## src/rtl/dmem_arbiter.sv

```systemverilog
// Two-port round-robin arbiter and sequencer in front of the single data-memory port.
// Each transaction is accept -> ACCESS (memory strobe) -> RESP (one-cycle response pulse).

module dmem_arb_classify #(
  parameter int          MEM_BYTES = 131072,
  parameter logic [31:0] MMIO_ADDR = 32'hFFFF0000
) (
  input  logic [31:0] addr_i,
  output logic        is_mmio_o,
  output logic        is_err_o
);
  localparam logic [31:0] MAX_WORD = 32'(MEM_BYTES - 4);

  assign is_mmio_o = (addr_i == MMIO_ADDR);
  assign is_err_o  = !is_mmio_o && ((addr_i[1:0] != 2'b00) || (addr_i > MAX_WORD));
endmodule

module dmem_arbiter #(
  parameter int          MEM_BYTES = 131072,
  parameter logic [31:0] MMIO_ADDR = 32'hFFFF0000
) (
  input  logic        clk,
  input  logic        reset,
  input  logic        p0_req,
  input  logic        p0_we,
  input  logic [31:0] p0_addr,
  input  logic [31:0] p0_wdata,
  output logic        p0_gnt,
  output logic        p0_rsp_valid,
  output logic [31:0] p0_rsp_rdata,
  output logic        p0_rsp_err,
  input  logic        p1_req,
  input  logic        p1_we,
  input  logic [31:0] p1_addr,
  input  logic [31:0] p1_wdata,
  output logic        p1_gnt,
  output logic        p1_rsp_valid,
  output logic [31:0] p1_rsp_rdata,
  output logic        p1_rsp_err,
  output logic        mem_write,
  output logic        mem_read,
  output logic [31:0] mem_address,
  output logic [31:0] mem_write_data,
  input  logic [31:0] mem_read_data,
  output logic        busy
);
  localparam int NUM_PORTS = 2;

  typedef enum logic [1:0] {IDLE, ACCESS, RESP} state_e;
  typedef enum logic [1:0] {CLS_OK, CLS_MMIO, CLS_ERR} cls_e;

  typedef struct packed {
    logic        port;
    logic        we;
    logic [31:0] addr;
    logic [31:0] wdata;
    cls_e        cls;
  } txn_t;

  state_e state_q, state_d;
  txn_t   txn_q, txn_d;
  logic   last_q, last_d;
  logic [31:0] rdata_q, rdata_d;
  logic        err_q, err_d;

  logic [NUM_PORTS-1:0]       req, we, mmio, err;
  logic [NUM_PORTS-1:0][31:0] addr, wdata;
  logic [NUM_PORTS-1:0]       gnt, rsp_v;
  logic [NUM_PORTS-1:0][31:0] rsp_rd;
  logic [NUM_PORTS-1:0]       rsp_e;

  assign req   = {p1_req, p0_req};
  assign we    = {p1_we, p0_we};
  assign addr  = {p1_addr, p0_addr};
  assign wdata = {p1_wdata, p0_wdata};

  genvar g;
  generate
    for (g = 0; g < NUM_PORTS; g++) begin : g_port
      dmem_arb_classify #(.MEM_BYTES(MEM_BYTES), .MMIO_ADDR(MMIO_ADDR)) u_cls (
        .addr_i   (addr[g]),
        .is_mmio_o(mmio[g]),
        .is_err_o (err[g])
      );
      assign rsp_v[g]  = !reset && (state_q == RESP) && (txn_q.port == 1'(g));
      assign rsp_rd[g] = rsp_v[g] ? rdata_q : 32'h0;
      assign rsp_e[g]  = rsp_v[g] && err_q;
    end
  endgenerate

  // Arbitration is open outside ACCESS; on a tie the port not granted last wins.
  logic open_w, win, accept;
  assign open_w = !reset && (state_q != ACCESS);
  assign win    = (req[0] && req[1]) ? ~last_q : req[1];
  assign accept = open_w && (|req);
  assign gnt    = {accept && win, accept && !win};

  always_comb begin
    state_d = state_q;
    txn_d   = txn_q;
    last_d  = last_q;
    rdata_d = rdata_q;
    err_d   = err_q;
    if (accept) begin
      txn_d.port  = win;
      txn_d.we    = we[win];
      txn_d.addr  = addr[win];
      txn_d.wdata = wdata[win];
      txn_d.cls   = mmio[win] ? CLS_MMIO : (err[win] ? CLS_ERR : CLS_OK);
      last_d      = win;
    end
    case (state_q)
      IDLE:   if (accept) state_d = ACCESS;
      ACCESS: begin
        state_d = RESP;
        rdata_d = (txn_q.cls == CLS_OK && !txn_q.we) ? mem_read_data : 32'h0;
        err_d   = (txn_q.cls == CLS_ERR);
      end
      RESP:   state_d = accept ? ACCESS : IDLE;
      default: state_d = IDLE;
    endcase
  end

  always_ff @(posedge clk) begin
    if (reset) begin
      state_q <= IDLE;
      txn_q   <= '{port: 1'b0, we: 1'b0, addr: 32'h0, wdata: 32'h0, cls: CLS_OK};
      last_q  <= 1'b1;
      rdata_q <= 32'h0;
      err_q   <= 1'b0;
    end else begin
      state_q <= state_d;
      txn_q   <= txn_d;
      last_q  <= last_d;
      rdata_q <= rdata_d;
      err_q   <= err_d;
    end
  end

  // Every output is forced low while reset is high so an in-flight write never commits.
  logic in_access;
  assign in_access      = !reset && (state_q == ACCESS);
  assign mem_read       = in_access && (txn_q.cls == CLS_OK) && !txn_q.we;
  assign mem_write      = in_access && (txn_q.cls != CLS_ERR) && txn_q.we;
  assign mem_address    = in_access ? txn_q.addr : 32'h0;
  assign mem_write_data = in_access ? txn_q.wdata : 32'h0;
  assign busy           = !reset && (state_q != IDLE);

  assign p0_gnt       = gnt[0];
  assign p1_gnt       = gnt[1];
  assign p0_rsp_valid = rsp_v[0];
  assign p1_rsp_valid = rsp_v[1];
  assign p0_rsp_rdata = rsp_rd[0];
  assign p1_rsp_rdata = rsp_rd[1];
  assign p0_rsp_err   = rsp_e[0];
  assign p1_rsp_err   = rsp_e[1];
endmodule

```

## config.mk

```make
export PLATFORM = asap7
export DESIGN_NAME = dmem_arbiter
export DESIGN_NICKNAME = d
export VERILOG_FILES = /design/src/rtl/dmem_arbiter.sv
export SDC_FILE = /design/constraint.sdc
export NUM_CORES = 1
export LEC_CHECK = 0
export BUFFER_PORTS_ARGS = -buffer_cell BUFx2_ASAP7_75t_R
export CORE_MARGIN = 2.5
export CORE_UTILIZATION = 52
export CORNER = TC
export CTS_CLUSTER_SIZE = 30
export DETAILED_ROUTE_END_ITERATION = 7
export PLACE_DENSITY_LB_ADDON = 0.1
export SLEW_MARGIN = 5
export SYNTH_ARGS = -nofsm -noshare
export SYNTH_HDL_FRONTEND = slang
export SYNTH_SLANG_ARGS = --single-unit
```

## constraint.sdc

```tcl
# times in ps, capacitances in fF
create_clock -name clk -period 450 [get_ports clk]
set_input_delay 22.5 -clock clk [delete_from_list [all_inputs] [get_ports clk]]
set_output_delay 22.5 -clock clk [all_outputs]
set_load 2 [all_outputs]
```

### Yosys cells after proc, flatten, opt, wreduce, memory -nomap -nowiden

Cells that the tools add are included.

| operators by class | value |
|---|---|
| order comparisons | 3 |
| eq/ne operators | 8 |
| reductions and logical operators | 32 |
| mux-type cells | 21 |
| bitwise logic cells | 2 |

Operators with widths:

| cell | count |
|---|---|
| $mux 32 | 9 |
| $eq 32x32->1 const B | 2 |
| $gt 32x17->1 const B | 2 |
| $logic_and 1x1->1 | 19 |
| $mux 1 | 8 |
| $mux 2 | 3 |
| $pmux 2 s3 | 1 |
| $reduce_bool 2->1 | 3 |
| $logic_not 1->1 | 5 |
| $eq 2x2->1 const B | 2 |
| $logic_not 2->1 | 2 |
| $ne 2x2->1 const B | 2 |
| $eq 2x1->1 const B | 1 |
| $logic_or 1x1->1 | 2 |
| $lt 1x2->1 const B | 1 |
| $ne 2x1->1 const B | 1 |
| $not 1->1 | 2 |
| $reduce_or 2->1 | 1 |

| word-level totals | value |
|---|---|
| output and inout bits | 137 |
| word-level logic and storage cells | 75 |
| register bits after elaboration | 104 |

### Logic depth before layout (Yosys ltp)

| logic depth | value |
|---|---|
| depth after elaboration | 7 |
| mapped depth | 10 |
| depth with buffers taken out | 6 |

### Hierarchy

From an unflattened synthesis, not the netlist that was laid out.

| unflattened totals | value |
|---|---|
| cell total of the unflattened synthesis | 635 |
| area total of the unflattened synthesis | 77.478 um2 |

By module, submodules not included:

| module | times used | area an instance (um2) | cells an instance | sequential area each (um2) |
|---|---|---|---|---|
| dmem_arbiter | 1 | 73.162 | 587 | 30.326 |
| dmem_arb_classify | 2 | 2.158 | 24 | 0.000 |

### Worst setup path before layout

Ideal clock, no wire load.

| timing | value |
|---|---|
| path kind | flip-flop to flip-flop |
| start point | reg state_q[1] |
| end point | reg txn_q[67] (netlist name) |
| library setup time | 20.2 ps |
| setup slack | 203.9 ps |
| arrival | 225.9 ps |
| stages on the path, launching flop included | 9 |
| path buffers | 4 |
| cells stage by stage | DFFHQNx1 -> INVx1 -> OA21x2 -> BUFx6f -> OA21x2 -> BUFx6f -> BUFx12f -> BUFx6f -> OA211x2 |

| on the way | value |
|---|---|
| cells in the longest elaborated chain, start to end | 3 |

RTL lines:

| what | line | source |
|---|---|---|
| start: declaration | 60 | `state_e state_q, state_d;` |
| start signal: assignment | 132 | `state_q <= state_d;` |
| $ne 2x1->1 | 93 | `assign open_w = !reset && (state_q != ACCESS);` |
| $logic_and 1x1->1 | 93 |  |
| $logic_and 1x1->1 | 95 | `assign accept = open_w && (\|req);` |
| end signal: assignment | 127 | `txn_q <= '{port: 1'b0, we: 1'b0, addr: 32'h0, wdata: 32'h0, cls: CLS_OK};` |
| end signal: assignment | 133 | `txn_q <= txn_d;` |
| end: declaration | 61 | `txn_t txn_q, txn_d;` |

Every way passes these cells.
A chain may end at the register's enable or synchronous reset.

### Final worst setup path

| timing | value |
|---|---|
| start point | reg state_q[1] |
| end point | out mem_read |

| on the way | value |
|---|---|
| cells in the longest elaborated chain, start to end | 4 |

RTL lines:

| what | line | source |
|---|---|---|
| $eq 2x1->1 | 142 | `assign in_access = !reset && (state_q == ACCESS);` |
| $logic_and 1x1->1 | 142 |  |
| $logic_and 1x1->1 (2 in a row) | 143 | `assign mem_read = in_access && (txn_q.cls == CLS_OK) && !txn_q.we;` |
| end: declaration | 41 | `output logic mem_read,` |

Every way passes these cells.

==> flow_metrics.py <==
metrics = {
    "detailed_routing": {
        "postRouteAntennaNets": 0,
        "vias": 8394,
        "wl_m4_um": 479,
        "drt_iter0_markers": 223,
        "wl_m3_um": 1290,
        "routed_wl_um": 2900,
        "vias_per_cell": 7.09,
        "dr.pass1.iters": 4,
        "wl_per_cell_um": 2.45,
        "drc_errors": 0,
        "wl_m2_um": 872,
    },
    "cts": {
        "path_clk_slew_ps": 31,
        "clkLatencyLatePin_ps": 67,
        "cts_sinks": 104,
        "cts_htree_levels": 3,
        "ctsResizeCount": 0,
        "cts_root_buf": "BUFx4",
        "postCtsSetupBuffers": 0,
        "tritoncts": "built",
        "clock_path_buffers": 2,
        "cts_made_buffers": 9,
    },
    "logic_synthesis": {
        "postSynthAreaPerCell_um2": 0.127,
        "synth_area_um2": 80.6,
        "ys_seq_area_share_pct": 37.6,
        "ys_ff_latch": 104,
        "synth_nets": 800,
        "ys_types": 26,
        "ys_warn_count": 1,
        "synthCells": 634,
    },
    "timing": {
        "min_period_over_period_pct": 89.3,
        "finalSetupTns_ps": 0,
        "final_max_slew_viol_count": 0,
        "rsz0062_at_grt": "no",
        "worstMarginPinSlew_ps": 241,
        "hold_viol_final": 0,
        "maxSlewHeadroom_pct": 24.6,
        "fin_skew_ps": 5.35,
        "clock.fmax_ghz": 2.49,
        "period_needed_ps": 402,
        "setup_violations": 0,
    },
    "cells_and_area": {
        "final_common_cell": "BUFx2",
        "final_area_um2": 117,
        "final_cell_mix": "BUFx2 (500), NOR2x1 (132), DFFHQNx1 (104), AND3x1 (68), OA21x2 (68)",
        "nets": 1255,
        "area_growth_pct": 45.3,
        "drive_above_1_share_pct": 57.5,
        "antennaDiodeCount": 0,
    },
    "global_routing": {
        "grt_pass1_wl_um": 4230,
        "grt_pass1_vias": 7852,
        "grt_overflow": 0,
        "grt_max_degree": 79,
        "gr-usage-all-layers_pct": 10.9,
    },
    "job": {
        "maxCapViolations": 0,
    },
    "floorplanning": {
        "dieHeight_um": 17.4,
        "core-area_um2": 150,
        "rows": 45,
        "die_w_um": 17.4,
        "ios": 303,
        "start_util_pct": 53.6,
        "die_area_um2": 304,
    },
    "worst_setup_path": {
        "worstSetupPathType": "register to output pin",
        "worstSetupEndpointType": "output pin",
        "critPathArrivalTime_ps": 379,
        "cp-start-kind": "register",
        "path_max_fanout": 33,
        "required_ps": 428,
    },
    "pwr": {
        "leakage_nw": 110,
        "peakVddDrop_mv": 2.48,
        "power.density_nw_per_um2": 5590,
    },
    "status": {
        "status": "finished, final reports clean",
    },
    "placed_design": {
        "place_congestion": 0.568,
        "io_buffers": 302,
        "postPlaceCellArea_um2": 100,
        "dpl.hpwl_um": 2080,
    },
    "min_path": {
        "worstHoldPathType": "primary input to register",
    },
}
[critical path, stage by stage, from the launching register on]
cell,delay [ps]
DFFHQNx1,62
INVx1,18
OR3x1,38
INVx2,13
AND4x1,120
BUFx2,52
[cell families after synthesis]
| group | after synthesis | synth area share [%] |
|---|---|---|
| buffers and inverters | 112 | 9.93 |
| AOI/OAI and AO/OA | 173 | 25.2 |
| DFF | 104 | 37.6 |
| and+or+nand+nor | 245 | 27.2 |
[metal layers]
metal,GRT usage [%],vias up,share of wire [%]
M3,20.8,800,44
M7,0,-,0
M4,6.77,190,17
M2,20.3,4217,30
M1,-,3175,-
M5,5.63,6,9.0
M6,0,6,0
[path summary, 6_finish.rpt]
path,startpoint,to,slack (ps),cells after the start
worst max-delay path,state_q[1],mem_read,48,5
worst min-delay path,p0_addr[23],txn_q[57],3,3
worst max register to register,state_q[1],txn_q[33],90,6
worst min register to register,rdata_q[14],rdata_q[14],68,2
[report_power, final]
part	total, mW	internal (mW)	switching, mW
logic	0.153	0.0793	0.0733
registers	0.309	0.297	0.0124
clock network	0.192	0.101	0.0912
total	0.654	0.477	0.177
[cell type report]
| cell class | count | area [um^2] |
|---|---|---|
| multi-input combinational | 418 | 42.3 |
| timing repair buffer | 508 | 37.3 |
| fill | 705 | 33.2 |
| sequential | 104 | 30.3 |
| tap | 90 | 2.62 |
| clock buffer | 15 | 2.30 |
| inverter | 48 | 2.17 |
| clock inverter | 1 | 0.102 |
[Yosys cell counts]
master	count	area, um^2
AND3x1	68	5.95
AND4x1	1	0.102
AO221x1	1	0.146
AO22x1	3	0.394
AO22x2	29	4.23
AO32x1	64	7.46
AOI211x1	1	0.175
AOI21x1	2	0.233
BUFx12f	3	0.787
BUFx2	48	3.50
BUFx3	6	0.525
BUFx6f	7	1.02
DFFHQNx1	104	30.3
INVx1	45	1.97
INVx2	1	0.0583
INVx3	2	0.146
NAND2x1	17	1.49
NAND2x2	1	0.146
NOR2x1	132	11.5
OA211x2	2	0.233
OA21x2	68	6.94
OA222x2	2	0.350
OAI22x1	1	0.146
OR3x1	4	0.350
OR4x1	13	1.33
OR5x1	9	1.05
[through the flow]
stage                     hold slack, ps  setup slack [ps]  instances  total power, mW  util (%)
final                               2.68              48.2       1184            0.654      77.9
after global routing              0.0656              27.9       1184            0.670      77.9
after CTS                          0.321              50.1       1174            0.652      77.4
after detailed placement            46.1               101        971            0.440      66.8
after global placement              45.9               108        971            0.438      66.8
after floorplan                     29.1               204        634            0.408         -
[registers in the layout, summed over array words and instances, names as in the netlist]
name     count
last_q       1
txn_q       68
state_q      2
err_q        1
rdata_q     32
[timing repair]
action,CTS,global route
setup endpoints to repair,0,0
hold buffers,187,10
endpoints found under the hold margin,101,10
Note: power is estimated with default switching activity, not from simulation.
